[src/rtl/uart_tx_sched_pkg.sv]
// Shared definitions for the uart_tx scheduler: FSM encoding, hex helper, baud constant.
// Optional hex-dump mode is enabled by defining UART_SCHED_HEX_EN.
package uart_tx_sched_pkg;

    localparam int unsigned CLK_HZ       = 48000000;
    localparam int unsigned BAUD         = 115200;
    localparam int unsigned CLKS_PER_BIT = CLK_HZ / BAUD;

`ifdef UART_SCHED_HEX_EN
    typedef enum logic [2:0] {
        ST_IDLE      = 3'd0,
        ST_ACCEPT    = 3'd1,
        ST_LOAD      = 3'd2,
        ST_WAIT_ACT  = 3'd3,
        ST_WAIT_DONE = 3'd4,
        ST_HEX_LO    = 3'd5
    } sched_state_e;
`else
    typedef enum logic [2:0] {
        ST_IDLE      = 3'd0,
        ST_ACCEPT    = 3'd1,
        ST_LOAD      = 3'd2,
        ST_WAIT_ACT  = 3'd3,
        ST_WAIT_DONE = 3'd4
    } sched_state_e;
`endif

    // Uppercase ASCII character for one nibble.
    function automatic logic [7:0] nib2hex(input logic [3:0] nib);
        if (nib < 4'd10) begin
            return 8'h30 + {4'h0, nib};
        end
        return 8'h37 + {4'h0, nib};
    endfunction

endpackage

[src/rtl/uart_tx_sched_rr_arbiter.sv]
// Combinational round-robin picker: first requesting port at or after the pointer, one-hot out.
module uart_tx_sched_rr_arbiter #(
    parameter int unsigned NUM_REQ = 2,
    parameter int unsigned IDX_W   = (NUM_REQ > 1) ? $clog2(NUM_REQ) : 1
) (
    input  logic [NUM_REQ-1:0] req_i,
    input  logic [IDX_W-1:0]   ptr_i,
    output logic [NUM_REQ-1:0] gnt_o
);

    logic             found;
    logic [IDX_W-1:0] pos;

    always_comb begin
        gnt_o = '0;
        found = 1'b0;
        pos   = '0;
        for (int unsigned off = 0; off < NUM_REQ; off++) begin
            pos = IDX_W'((32'(ptr_i) + off) % NUM_REQ);
            if (!found && req_i[pos]) begin
                gnt_o[pos] = 1'b1;
                found      = 1'b1;
            end
        end
    end

endmodule

[src/rtl/uart_tx_sched.sv]
// Round-robin, packet-locking scheduler feeding one uart_tx serializer from NUM_REQ byte streams.
// Define UART_SCHED_HEX_EN to send HEX_MASK-selected ports as two ASCII hex characters per byte.
module uart_tx_sched
    import uart_tx_sched_pkg::*;
#(
    parameter int unsigned NUM_REQ      = 2,
    parameter int unsigned LOCK_TIMEOUT = 4800,
    parameter logic [7:0]  HEX_MASK     = 8'h00
) (
    input  logic                   clk48,
    input  logic                   rst,
    input  logic [NUM_REQ-1:0]     req_valid,
    input  logic [8*NUM_REQ-1:0]   req_data,
    input  logic [NUM_REQ-1:0]     req_last,
    output logic [NUM_REQ-1:0]     req_ready,
    output logic                   tx_dv,
    output logic [7:0]             tx_byte,
    input  logic                   tx_active,
    input  logic                   tx_done,
    output logic [NUM_REQ-1:0]     grant,
    output logic                   busy
);

    localparam int unsigned IDX_W = (NUM_REQ > 1) ? $clog2(NUM_REQ) : 1;
    localparam int unsigned CNT_W = $clog2(LOCK_TIMEOUT + 1);

    sched_state_e       state_q;
    logic [NUM_REQ-1:0] grant_q;
    logic [IDX_W-1:0]   idx_q;
    logic [IDX_W-1:0]   rr_q;
    logic [CNT_W-1:0]   cnt_q;
    logic               tx_dv_q;
    logic [7:0]         tx_byte_q;
    logic               last_q;

    logic [NUM_REQ-1:0] arb_gnt;
    logic [IDX_W-1:0]   arb_idx;
    logic [IDX_W-1:0]   rr_next_d;
    logic [CNT_W-1:0]   cnt_d;
    logic               sel_valid;
    logic               sel_last;
    logic [7:0]         sel_data;

`ifdef UART_SCHED_HEX_EN
    logic [3:0]         lo_nib_q;
    logic               hex_pend_q;
`else
    // HEX_MASK has no effect without the hex feature.
    logic               unused_hex_mask;
    assign unused_hex_mask = ^HEX_MASK;
`endif

    uart_tx_sched_rr_arbiter #(
        .NUM_REQ (NUM_REQ),
        .IDX_W   (IDX_W)
    ) u_arb (
        .req_i (req_valid),
        .ptr_i (rr_q),
        .gnt_o (arb_gnt)
    );

    // Encode arbiter grant; mux the owner's request signals.
    always_comb begin
        arb_idx   = '0;
        sel_valid = 1'b0;
        sel_last  = 1'b0;
        sel_data  = 8'h00;
        for (int unsigned i = 0; i < NUM_REQ; i++) begin
            if (arb_gnt[i]) begin
                arb_idx = IDX_W'(i);
            end
            if (idx_q == IDX_W'(i)) begin
                sel_valid = req_valid[i];
                sel_last  = req_last[i];
                sel_data  = req_data[8*i +: 8];
            end
        end
    end

    assign rr_next_d = (idx_q == IDX_W'(NUM_REQ - 1)) ? '0 : idx_q + 1'b1;
    assign cnt_d     = (&cnt_q) ? cnt_q : cnt_q + 1'b1;

    assign req_ready = (state_q == ST_ACCEPT) ? (grant_q & req_valid) : '0;
    assign tx_dv     = tx_dv_q;
    assign tx_byte   = tx_byte_q;
    assign grant     = grant_q;
    assign busy      = (state_q != ST_IDLE);

    always_ff @(posedge clk48) begin
        if (rst) begin
            state_q   <= ST_IDLE;
            grant_q   <= '0;
            idx_q     <= '0;
            rr_q      <= '0;
            cnt_q     <= '0;
            tx_dv_q   <= 1'b0;
            tx_byte_q <= 8'h00;
            last_q    <= 1'b0;
`ifdef UART_SCHED_HEX_EN
            lo_nib_q   <= 4'h0;
            hex_pend_q <= 1'b0;
`endif
        end else begin
            tx_dv_q <= 1'b0;
            case (state_q)
                // uart_tx may still be finishing a frame from before reset.
                ST_IDLE: begin
                    if (!tx_active && (|req_valid)) begin
                        grant_q <= arb_gnt;
                        idx_q   <= arb_idx;
                        cnt_q   <= '0;
                        state_q <= ST_ACCEPT;
                    end
                end
                ST_ACCEPT: begin
                    if (sel_valid) begin
                        tx_byte_q <= sel_data;
                        last_q    <= sel_last;
                        cnt_q     <= '0;
                        tx_dv_q   <= 1'b1;
                        state_q   <= ST_LOAD;
`ifdef UART_SCHED_HEX_EN
                        if (HEX_MASK[idx_q]) begin
                            tx_byte_q  <= nib2hex(sel_data[7:4]);
                            lo_nib_q   <= sel_data[3:0];
                            hex_pend_q <= 1'b1;
                        end
`endif
                    end else if (cnt_d == CNT_W'(LOCK_TIMEOUT)) begin
                        grant_q <= '0;
                        rr_q    <= rr_next_d;
                        state_q <= ST_IDLE;
                    end else begin
                        cnt_q <= cnt_d;
                    end
                end
                ST_LOAD: begin
                    state_q <= ST_WAIT_ACT;
                end
                ST_WAIT_ACT: begin
                    if (tx_active) begin
                        state_q <= ST_WAIT_DONE;
                    end
                end
                ST_WAIT_DONE: begin
`ifdef UART_SCHED_HEX_EN
                    if (tx_done && hex_pend_q) begin
                        state_q <= ST_HEX_LO;
                    end else
`endif
                    if (tx_done) begin
                        if (last_q) begin
                            grant_q <= '0;
                            rr_q    <= rr_next_d;
                            state_q <= ST_IDLE;
                        end else begin
                            cnt_q   <= '0;
                            state_q <= ST_ACCEPT;
                        end
                    end
                end
`ifdef UART_SCHED_HEX_EN
                ST_HEX_LO: begin
                    tx_byte_q  <= nib2hex(lo_nib_q);
                    hex_pend_q <= 1'b0;
                    tx_dv_q    <= 1'b1;
                    state_q    <= ST_LOAD;
                end
`endif
                default: begin
                    state_q <= ST_IDLE;
                end
            endcase
        end
    end

endmodule

[config.mk]
export PLATFORM = asap7
export DESIGN_NAME = uart_tx_sched
export DESIGN_NICKNAME = d
export VERILOG_FILES = /design/src/rtl/uart_tx_sched_pkg.sv /design/src/rtl/uart_tx_sched_rr_arbiter.sv /design/src/rtl/uart_tx_sched.sv
export SDC_FILE = /design/constraint.sdc
export NUM_CORES = 1
export LEC_CHECK = 0
export ABC_AREA = 1
export ABC_CLOCK_PERIOD_IN_PS = 439
export BUFFER_PORTS_ARGS = -buffer_cell BUFx2_ASAP7_75t_R
export CORE_MARGIN = 3
export CORE_UTILIZATION = 25
export CORNER = TC
export DETAILED_ROUTE_END_ITERATION = 10
export PLACE_DENSITY_LB_ADDON = 0.2
export SLEW_MARGIN = 15
export SYNTH_ARGS = -nofsm -noshare
export SYNTH_HDL_FRONTEND = slang
export SYNTH_SLANG_ARGS = --single-unit
[constraint.sdc]
# times in ps, capacitances in fF
create_clock -name clk48 -period 439 [get_ports clk48]
set_clock_uncertainty 10 [all_clocks]
set_input_delay 0 -clock clk48 [delete_from_list [all_inputs] [get_ports clk48]]
set_output_delay 0 -clock clk48 [all_outputs]
set_load 1 [all_outputs]
[asap7_excerpts/config.mk]
# From asap7/config.mk (excerpt)
# The design's config.mk overrides what is set with ?=.
export DONT_USE_CELLS          = *x1p*_ASAP7* *xp*_ASAP7*
export DONT_USE_CELLS          += SDF* ICG*
export IO_PLACER_H             ?= M4
export IO_PLACER_V             ?= M5
export PLACE_DENSITY ?= 0.60
export MIN_ROUTING_LAYER       ?= M2
export MIN_CLK_ROUTING_LAYER   ?= M4
export MAX_ROUTING_LAYER       ?= M7
[asap7_excerpts/tech.lef]
# From asap7/lef/asap7_tech_1x_201209.lef (excerpt)
LAYER M1
  TYPE ROUTING ;
  DIRECTION VERTICAL ;
  PITCH 0.036 ;
  WIDTH 0.018 ;
END M1
LAYER M2
  TYPE ROUTING ;
  DIRECTION HORIZONTAL ;
  WIDTH 0.018 ;
  PITCH 0.045 0.036 ;
END M2
LAYER M3
  TYPE ROUTING ;
  DIRECTION VERTICAL ;
  PITCH 0.036 ;
  WIDTH 0.018 ;
END M3
LAYER M4
  TYPE ROUTING ;
  DIRECTION HORIZONTAL ;
  PITCH 0.048 ;
  WIDTH 0.024 ;
END M4
LAYER M5
  TYPE ROUTING ;
  DIRECTION VERTICAL ;
  PITCH 0.048 ;
  WIDTH 0.024 ;
END M5
LAYER M6
  TYPE ROUTING ;
  DIRECTION HORIZONTAL ;
  PITCH 0.064 ;
  WIDTH 0.032 ;
END M6
LAYER M7
  TYPE ROUTING ;
  DIRECTION VERTICAL ;
  PITCH 0.064 ;
  WIDTH 0.032 ;
  TYPE ROUTING ;
  DIRECTION VERTICAL ;
END M7
# From asap7/lef/asap7sc7p5t_28_R_1x_220121a.lef (excerpt)
SITE asap7sc7p5t
  CLASS CORE ;
  SIZE 0.054 BY 0.270 ;
END asap7sc7p5t
[asap7_excerpts/setRC.tcl]
# From asap7/setRC.tcl (excerpt)
# kohm/um and fF/um, for estimates until the routed wires are extracted.
set_layer_rc -layer M2 -resistance 4.62311E-02 -capacitance 1.84542E-01
set_layer_rc -layer M3 -resistance 3.63251E-02 -capacitance 1.53955E-01
set_layer_rc -layer M4 -resistance 2.03083E-02 -capacitance 1.89434E-01
set_layer_rc -layer M5 -resistance 1.93005E-02 -capacitance 1.71593E-01
set_layer_rc -layer M6 -resistance 1.18619E-02 -capacitance 1.76146E-01
set_layer_rc -layer M7 -resistance 1.25311E-02 -capacitance 1.47030E-01
set_wire_rc -signal -resistance 3.23151E-02 -capacitance 1.73323E-01
set_wire_rc -clock -resistance 5.13971E-02 -capacitance 1.44549E-01
[asap7_excerpts/cells.lib]
/* An excerpt, not the whole library; the values are those that the flow read. It holds, for a
   selection of cell families, the type with the most total area after synthesis. Some cells of the
   worst setup path after layout are included. Delay tables are given for some arcs of that path,
   cut to the rows and columns near its slews and loads. The other tables are samples, cut to their
   first index points. Units and nominal conditions, the same in each file, are given once. Other
   cells, attributes and tables are omitted. */
/* asap7/lib/NLDM/asap7sc7p5t_AO_RVT_TT_nldm_211120.lib.gz */
library (asap7sc7p5t_AO_RVT_TT_nldm_211120) {
  delay_model : table_lookup;
  capacitive_load_unit (1,ff);
  leakage_power_unit : "1pW";
  time_unit : "1ps";
  voltage_unit : "1V";
  nom_temperature : 25;
  nom_voltage : 0.7;
  operating_conditions (PVT_0P7V_25C) {
    process : 1;
    temperature : 25;
    voltage : 0.7;
  }
  lu_table_template (delay_template_7x7_x1) {
    variable_1 : input_net_transition;
    variable_2 : total_output_net_capacitance;
  }
  cell (AOI21x1_ASAP7_75t_R) {
    area : 0.11664;
    pin (Y) {
      direction : output;
      function : "(!A1 * !B) + (!A2 * !B)";
      timing () {
        related_pin : "A2";
        timing_sense : negative_unate;
        timing_type : combinational;
        cell_rise (delay_template_7x7_x1) {
          index_1 ("10, 20");
          index_2 ("5.76, 11.52");
          values ( \
            "31.2791, 53.5571", \
            "33.9947, 56.2696" \
          );
        }
      }
    }
    pin (A1) {
      direction : input;
      capacitance : 1.11252;
    }
    pin (A2) {
      direction : input;
      capacitance : 0.963289;
    }
    pin (B) {
      direction : input;
      capacitance : 1.13437;
    }
  }
}
/* asap7/lib/NLDM/asap7sc7p5t_INVBUF_RVT_TT_nldm_220122.lib.gz */
library (asap7sc7p5t_INVBUF_RVT_TT_nldm_211120) {
  lu_table_template (delay_template_7x7_x1) {
    variable_1 : input_net_transition;
    variable_2 : total_output_net_capacitance;
  }
  cell (BUFx6f_ASAP7_75t_R) {
    area : 0.1458;
    pin (Y) {
      direction : output;
      function : "A";
      timing () {
        related_pin : "A";
        timing_sense : positive_unate;
        timing_type : combinational;
        cell_rise (delay_template_7x7_x1) {
          index_1 ("20, 40, 80, 160");
          index_2 ("11.52, 23.04");
          values ( \
            "26.3731, 34.3126", \
            "31.4782, 39.4574", \
            "38.4662, 46.4557", \
            "47.886, 55.9021" \
          );
        }
      }
    }
    pin (A) {
      direction : input;
      capacitance : 1.20287;
    }
  }
  cell (INVx1_ASAP7_75t_R) {
    area : 0.04374;
    leakage_power () {
      value : 51.1588;
    }
    pin (Y) {
      direction : output;
      function : "!A";
    }
    pin (A) {
      direction : input;
      capacitance : 0.619928;
    }
  }
  cell (INVx5_ASAP7_75t_R) {
    area : 0.10206;
    pin (Y) {
      direction : output;
      function : "!A";
      timing () {
        related_pin : "A";
        timing_sense : negative_unate;
        timing_type : combinational;
        cell_fall (delay_template_7x7_x1) {
          index_1 ("20, 40, 80");
          index_2 ("2.88, 5.76");
          values ( \
            "8.99907, 11.9048", \
            "11.7272, 15.7942", \
            "15.1485, 20.7386" \
          );
        }
      }
    }
    pin (A) {
      direction : input;
      capacitance : 2.90749;
    }
  }
}
/* asap7/lib/NLDM/asap7sc7p5t_OA_RVT_TT_nldm_211120.lib.gz */
library (asap7sc7p5t_OA_RVT_TT_nldm_211120) {
  lu_table_template (delay_template_7x7_x1) {
    variable_1 : input_net_transition;
    variable_2 : total_output_net_capacitance;
  }
  power_lut_template (power_template_7x7_x1) {
    variable_1 : input_transition_time;
    variable_2 : total_output_net_capacitance;
  }
  cell (OA21x2_ASAP7_75t_R) {
    area : 0.10206;
    pin (Y) {
      direction : output;
      function : "(A1 * B) + (A2 * B)";
      timing () {
        related_pin : "A2";
        timing_sense : positive_unate;
        timing_type : combinational;
        cell_fall (delay_template_7x7_x1) {
          index_1 ("10, 20, 40");
          index_2 ("1.44, 2.88, 5.76");
          values ( \
            "25.1128, 28.5773, 34.3032", \
            "28.2634, 31.7266, 37.4671", \
            "34.282, 37.7652, 43.53" \
          );
        }
      }
    }
    pin (A1) {
      direction : input;
      capacitance : 0.554684;
    }
    pin (A2) {
      direction : input;
      capacitance : 0.584891;
    }
    pin (B) {
      direction : input;
      capacitance : 0.572654;
    }
  }
  cell (OAI21x1_ASAP7_75t_R) {
    area : 0.11664;
    leakage_power () {
      value : 140.085;
    }
    pin (Y) {
      direction : output;
      function : "(!A1 * !A2) + (!B)";
      internal_power () {
        related_pin : "B";
        when : "(!A1 * A2)";
        rise_power (power_template_7x7_x1) {
          index_1 ("5, 10, 20");
          index_2 ("0.72, 1.44, 2.88");
          values ( \
            "0.340016, 0.343668, 0.349536", \
            "0.330112, 0.336726, 0.33913", \
            "0.325808, 0.327741, 0.335366" \
          );
        }
      }
    }
    pin (A1) {
      direction : input;
      capacitance : 1.1124;
    }
    pin (A2) {
      direction : input;
      capacitance : 0.952497;
    }
    pin (B) {
      direction : input;
      capacitance : 1.25069;
    }
  }
}
/* asap7/lib/NLDM/asap7sc7p5t_SEQ_RVT_TT_nldm_220123.lib */
library (asap7sc7p5t_SEQ_RVT_TT_nldm_220123) {
  lu_table_template (delay_template_7x7) {
    variable_1 : input_net_transition;
    variable_2 : total_output_net_capacitance;
  }
  power_lut_template (passive_power_template_7x1) {
    variable_1 : input_transition_time;
  }
  cell (DFFHQNx1_ASAP7_75t_R) {
    area : 0.2916;
    leakage_power () {
      value : 229.737;
    }
    pin (QN) {
      direction : output;
      function : "IQN";
      timing () {
        related_pin : "CLK";
        timing_sense : non_unate;
        timing_type : rising_edge;
        cell_rise (delay_template_7x7) {
          index_1 ("20, 40, 80");
          index_2 ("2.88, 5.76, 11.52");
          values ( \
            "64.6866, 77.9935, 101.628", \
            "70.0953, 83.3979, 107.046", \
            "77.5282, 90.8352, 114.478" \
          );
        }
      }
    }
    pin (CLK) {
      direction : input;
      capacitance : 0.474736;
      internal_power () {
        when : "(!D * !QN)";
        fall_power (passive_power_template_7x1) {
          index_1 ("5, 10");
          values ( \
            "0.573837, 0.570405" \
          );
        }
      }
    }
    pin (D) {
      direction : input;
      capacitance : 0.558822;
    }
    ff (IQN,IQNN) {
      clocked_on : "CLK";
      next_state : "!D";
    }
  }
}
/* asap7/lib/NLDM/asap7sc7p5t_SIMPLE_RVT_TT_nldm_211120.lib.gz */
library (asap7sc7p5t_SIMPLE_RVT_TT_nldm_211120) {
  lu_table_template (delay_template_7x7_x1) {
    variable_1 : input_net_transition;
    variable_2 : total_output_net_capacitance;
  }
  cell (AND2x2_ASAP7_75t_R) {
    area : 0.08748;
    pin (Y) {
      direction : output;
      function : "(A * B)";
      timing () {
        related_pin : "B";
        timing_sense : positive_unate;
        timing_type : combinational;
        cell_rise (delay_template_7x7_x1) {
          index_1 ("20, 40");
          index_2 ("1.44, 2.88");
          values ( \
            "24.0901, 27.6689", \
            "29.1856, 32.8519" \
          );
        }
      }
    }
    pin (A) {
      direction : input;
      capacitance : 0.483326;
    }
    pin (B) {
      direction : input;
      capacitance : 0.526322;
    }
  }
  cell (NAND2x1_ASAP7_75t_R) {
    area : 0.08748;
    leakage_power () {
      value : 91.2355;
    }
    pin (Y) {
      direction : output;
      function : "(!A) + (!B)";
      timing () {
        related_pin : "A";
        timing_sense : negative_unate;
        timing_type : combinational;
        cell_rise (delay_template_7x7_x1) {
          index_1 ("10, 20");
          index_2 ("0.72, 1.44");
          values ( \
            "12.0925, 15.154", \
            "15.7507, 18.7545" \
          );
        }
      }
    }
    pin (A) {
      direction : input;
      capacitance : 0.990183;
    }
    pin (B) {
      direction : input;
      capacitance : 0.990331;
    }
  }
}
### Use of the excerpt's cells after synthesis

Cells by type:

| cell | count | area of all instances (µm²) |
|---|---|---|
| DFFHQNx1 | 30 | 8.748 |
| OAI21x1 | 28 | 3.266 |
| NAND2x1 | 31 | 2.712 |
| OA21x2 | 25 | 2.552 |
| INVx1 | 51 | 2.231 |
| AND2x2 | 23 | 2.012 |
| AOI21x1 | 14 | 1.633 |
| BUFx6f | 2 | 0.292 |
| INVx5 | 1 | 0.102 |
| types not in the excerpt (16) | 92 | 10.235 |
| all cells | 297 | 33.782 |

### Worst setup path after layout, arc by arc

Loads are pin plus wire capacitance. Wire resistance can move a delay away from a plain table lookup.

| start of the path | value |
|---|---|
| path kind | flip-flop to flip-flop |
| launch clock arrival | 53.8 ps |

Arcs:

| cell | timing arc | edges | input wire delay (ps) | input transition (ps) | fanout | load capacitance (fF) | arc delay (ps) |
|---|---|---|---|---|---|---|---|
| DFFHQNx1 | CLK->QN | rise->rise | 0.0 | 20.5 | 3 | 3.61 | 68.1 |
| NOR2x2 | A->Y | rise->fall | 0.2 | 44.0 | 5 | 5.01 | 27.1 |
| NAND2x2 | A->Y | fall->rise | 0.5 | 30.0 | 7 | 8.47 | 33.5 |
| NOR2x2 | A->Y | rise->fall | 0.5 | 47.4 | 4 | 5.33 | 28.6 |
| NAND2x2 | A->Y | fall->rise | 0.5 | 31.4 | 9 | 11.97 | 40.9 |
| INVx5 | A->Y | rise->fall | 0.9 | 62.8 | 4 | 4.33 | 16.0 |
| OA21x2 | A2->Y | fall->fall | 0.2 | 19.4 | 2 | 2.32 | 30.1 |
| NAND2x1 | A->Y | fall->rise | 0.3 | 14.6 | 1 | 1.24 | 15.9 |
| NOR2x1 | B->Y | rise->fall | 0.2 | 18.3 | 1 | 1.04 | 12.6 |
| AOI21x1 | A2->Y | fall->rise | 0.1 | 14.4 | 6 | 5.80 | 32.3 |
| BUFx6f | A->Y | rise->rise | 0.4 | 59.0 | 16 | 16.49 | 36.0 |
| AND2x2 | B->Y | rise->rise | 5.2 | 35.6 | 1 | 1.98 | 29.4 |
| NOR2x2 | A->Y | rise->fall | 0.2 | 14.8 | 1 | 0.64 | 10.5 |

| end of the path | value |
|---|---|
| arrival time | 443.9 ps |
| required time | 479.1 ps |
| setup slack | 35.3 ps |

==> impl_metrics.csv <==
group,metric,value,unit
run_status,status,"finished, final reports clean",
critical_path,r2r_end,"cnt_q[10]",
sta,slew_violations,0,
detailed_routing,drt_wl_total,765,µm
logic_synthesis,synth_area,33.8,µm²
placed_design,placed_area,38.5,µm²
critical_path,r2r-start,"cnt_q[1]",
critical_path,crit_arrival,444,ps
placed_design,hpwl,612,µm
final_layout,final_cell_mix,"BUFx2 (78), INVx1 (51), NAND2x1 (31)",
cts,cts_root_buf,"BUFx4",
global_routing,grt_start_max_net_pins,26,
power,leakagePower,36.3,nW
logic_synthesis,synth_simple_gate_area_share,35.5,%
detailed_routing,vias,2530,
critical_path,regToRegSetupSlack,35,ps
detailed_routing,avgViaCountPerCell,5.44,
floorplan,coreArea,131,µm²
power,power.density,7540,nW/µm²
critical_path,critPathRequiredTime,479,ps
worst_hold_path,hold_path.class,"in -> reg",
logic_synthesis,synth.distinct_cells,25,
final_layout,antenna_cells,0,
critical_path,cp-endpoint,"cnt_q[10]",
sta,rsz0062_at_grt,"no",
sta,clock.fmax,2480,MHz
floorplan,fp.dieArea,311,µm²
sta,final_hold_viol_count,0,
sta,fin_crit_sh,92.0,%
critical_path,cp_slowest_stage_delay,68,ps
logic_synthesis,synth_fp_nets,321,
logic_synthesis,syn_avg_cell_area,0.114,µm²
sta,final-setup-viol-count,0,
detailed_routing,wl_per_cell,1.65,µm
detailed_routing,drc,0,
cts,ctsLongestPathBuffers,2,
cts,cts_sinks,30,
placed_design,gp_congestion,0.534,
global_routing,grt_usage,3.14,%
final_layout,postLayoutCellArea,42.7,µm²
detailed_routing,firstDrtPassIters,2,
cts,path_clk_slew,22,ps
critical_path,rr_worst_depth,12,
logic_synthesis,synth_compound_area_share,27.2,%
floorplan,die_w,17.6,µm
logic_synthesis,synth_comb_area_leader,"simple AND/OR/NAND/NOR gates",
floorplan,ioPinCount,38,
logic_synthesis,synth_fa_ha_area_share,0,%
detailed_routing,drt_iter0_markers,27,
critical_path,critical_path.slowest_cell,"DFFHQNx1",
floorplan,dieHeight,17.6,µm
critical_path,critPathTopFamily,"simple AND/OR/NAND/NOR gates",
critical_path,cp.depth,12,
power,p_total,0.322,mW
sta,fin_crit,404,ps
cts,cts-hold-fix-buffers,41,
floorplan,rows,42,
placed_design,portBuffers,37,
critical_path,criticalPathCategory,"reg -> reg",
flow_run,drv_cap,0,
final_layout,drive_above_1_share,43.8,%
floorplan,start_util,25.8,%
sta,tns,0,ps
global_routing,grt_pass1_vias,2544,
critical_path,setup.worst_path.end_class,"flip-flop",
cts,clkLatencyLatePin,55,ps
critical_path,cp.buffers_inverters,2,
logic_synthesis,ys_seq_elements,30,
logic_synthesis,syn-instance-count,297,
cts,numCtsBuffers,5,
logic_synthesis,yosys_warnings,1,
cts,cts_tree,"done",
sta,worst_slew_pin_slew,82.3,ps
critical_path,cp_max_fo,16,
critical_path,crit_top_cell,"NOR2x2",
final_layout,final_common_cell,"BUFx2",
final_layout,layout.nets,405,
critical_path,start_kind,"flip-flop",
cts,htree_levels,2,
critical_path,worstSetupStartpoint,"cnt_q[1]",
power,ir_worst_vdd,1.42,mV
final_layout,syn2layout_area_growth,26.3,%
global_routing,grt_pass1_wl,1230,µm
sta,relSlewSlack,74.3,%
detailed_routing,drtAntennaViolNets,0,
logic_synthesis,synth-xor-area-share,1.42,%
logic_synthesis,ys_seq_area_share,25.9,%
global_routing,grt_overflow,0,
cts,cts_resized,0,
cts,postCtsSetupRepairBufs,0,
critical_path,crit_chain,"NOR2x2, NAND2x2, NOR2x2, NAND2x2, INVx5, OA21x2, NAND2x1, NOR2x1, AOI21x1, BUFx6f, AND2x2, NOR2x2",
## report_power, final
group | switching [mW] | leakage [nW] | internal [mW] | total, mW
Sequential | 0.0105 | 6.71 | 0.100 | 0.111
Clock | 0.0295 | 1.21 | 0.0396 | 0.0692
Combinational | 0.0761 | 28.4 | 0.0662 | 0.142
## sequential cells by signal, indices dropped and copies added, names as in the netlist
signal,cells
grant,2
rr_q,1
tx_byte,8
cnt_q,13
last_q,1
idx_q,1
state_q,3
tx_dv,1
## kinds of logic after synthesis
| logic type | count (synthesis) |
|---|---|
| simple gates | 117 |
| xor+xnor | 3 |
| buf+inv | 61 |
| compound gates | 86 |
| flops | 30 |
## layer usage
layer / global-route usage (%) / vias to the layer above / wire, µm
M4: 2.86 / 15 / 122
M2: 5.84 / 1321 / 277
M7: 0 / - / 0
M5: 0.615 / 0 / 13
M1: - / 1106 / -
M3: 6.07 / 88 / 351
M6: 0 / 0 / 0
## cell usage after synthesis
cell | instances | area [µm²]
BUFx2 | 4 | 0.292
BUFx3 | 1 | 0.0875
INVx5 | 1 | 0.102
AND2x4 | 7 | 1.02
OA211x2 | 1 | 0.117
BUFx12f | 1 | 0.262
OR3x1 | 3 | 0.262
BUFx6f | 2 | 0.292
NAND2x1 | 31 | 2.71
AND2x2 | 23 | 2.01
AO221x1 | 1 | 0.146
AOI21x1 | 14 | 1.63
OAI21x1 | 28 | 3.27
NOR2x1 | 22 | 1.92
BUFx4 | 1 | 0.102
XOR2x2 | 3 | 0.481
AO21x1 | 17 | 1.49
OR4x1 | 1 | 0.102
INVx1 | 51 | 2.23
NAND2x2 | 2 | 0.292
OA21x2 | 25 | 2.55
AND3x1 | 9 | 0.787
NAND3x1 | 7 | 1.12
DFFHQNx1 | 30 | 8.75
NOR2x2 | 12 | 1.75
## final cells by class
type | count | area [µm²]
clock buffer | 7 | 0.919
multi-input combinational | 206 | 21.7
sequential | 30 | 8.75
timing repair buffer | 86 | 6.56
tap | 84 | 2.45
inverter | 52 | 2.33
fill | 646 | 88.4
## tightest hold or removal path, stage by stage
cell and delay (ps):
BUFx2 13, BUFx2 15, BUFx2 19, BUFx2 27, AOI21x1 11
## worst min-delay path by stage
stage,startpoint,endpoint,slack (ps),cells past startpoint
finish,rst,rr_q,5,5
global route,tx_active,state_q[0],3,5
CTS,tx_active,state_q[0],4,5
detailed placement,rst,grant[1],18,2
global placement,rst,rr_q,18,2
floorplan,req_valid[0],req_ready[0],4,1
## per-stage QoR
step | hold WS (ps) | std cells | setup slack [ps] | util, %
4_1_cts | 4.15 | 463 | 32.2 | 32.3
3_3_place_gp | 17.6 | 415 | 37.9 | 29.4
2_1_floorplan | 4.44 | 297 | 68.3 | -
6_report | 5.40 | 465 | 35.3 | 32.6
5_1_grt | 3.15 | 465 | 17.8 | 32.6
3_5_place_dp | 18.1 | 415 | 30.6 | 29.4
Power figures use the tool's default switching activity.
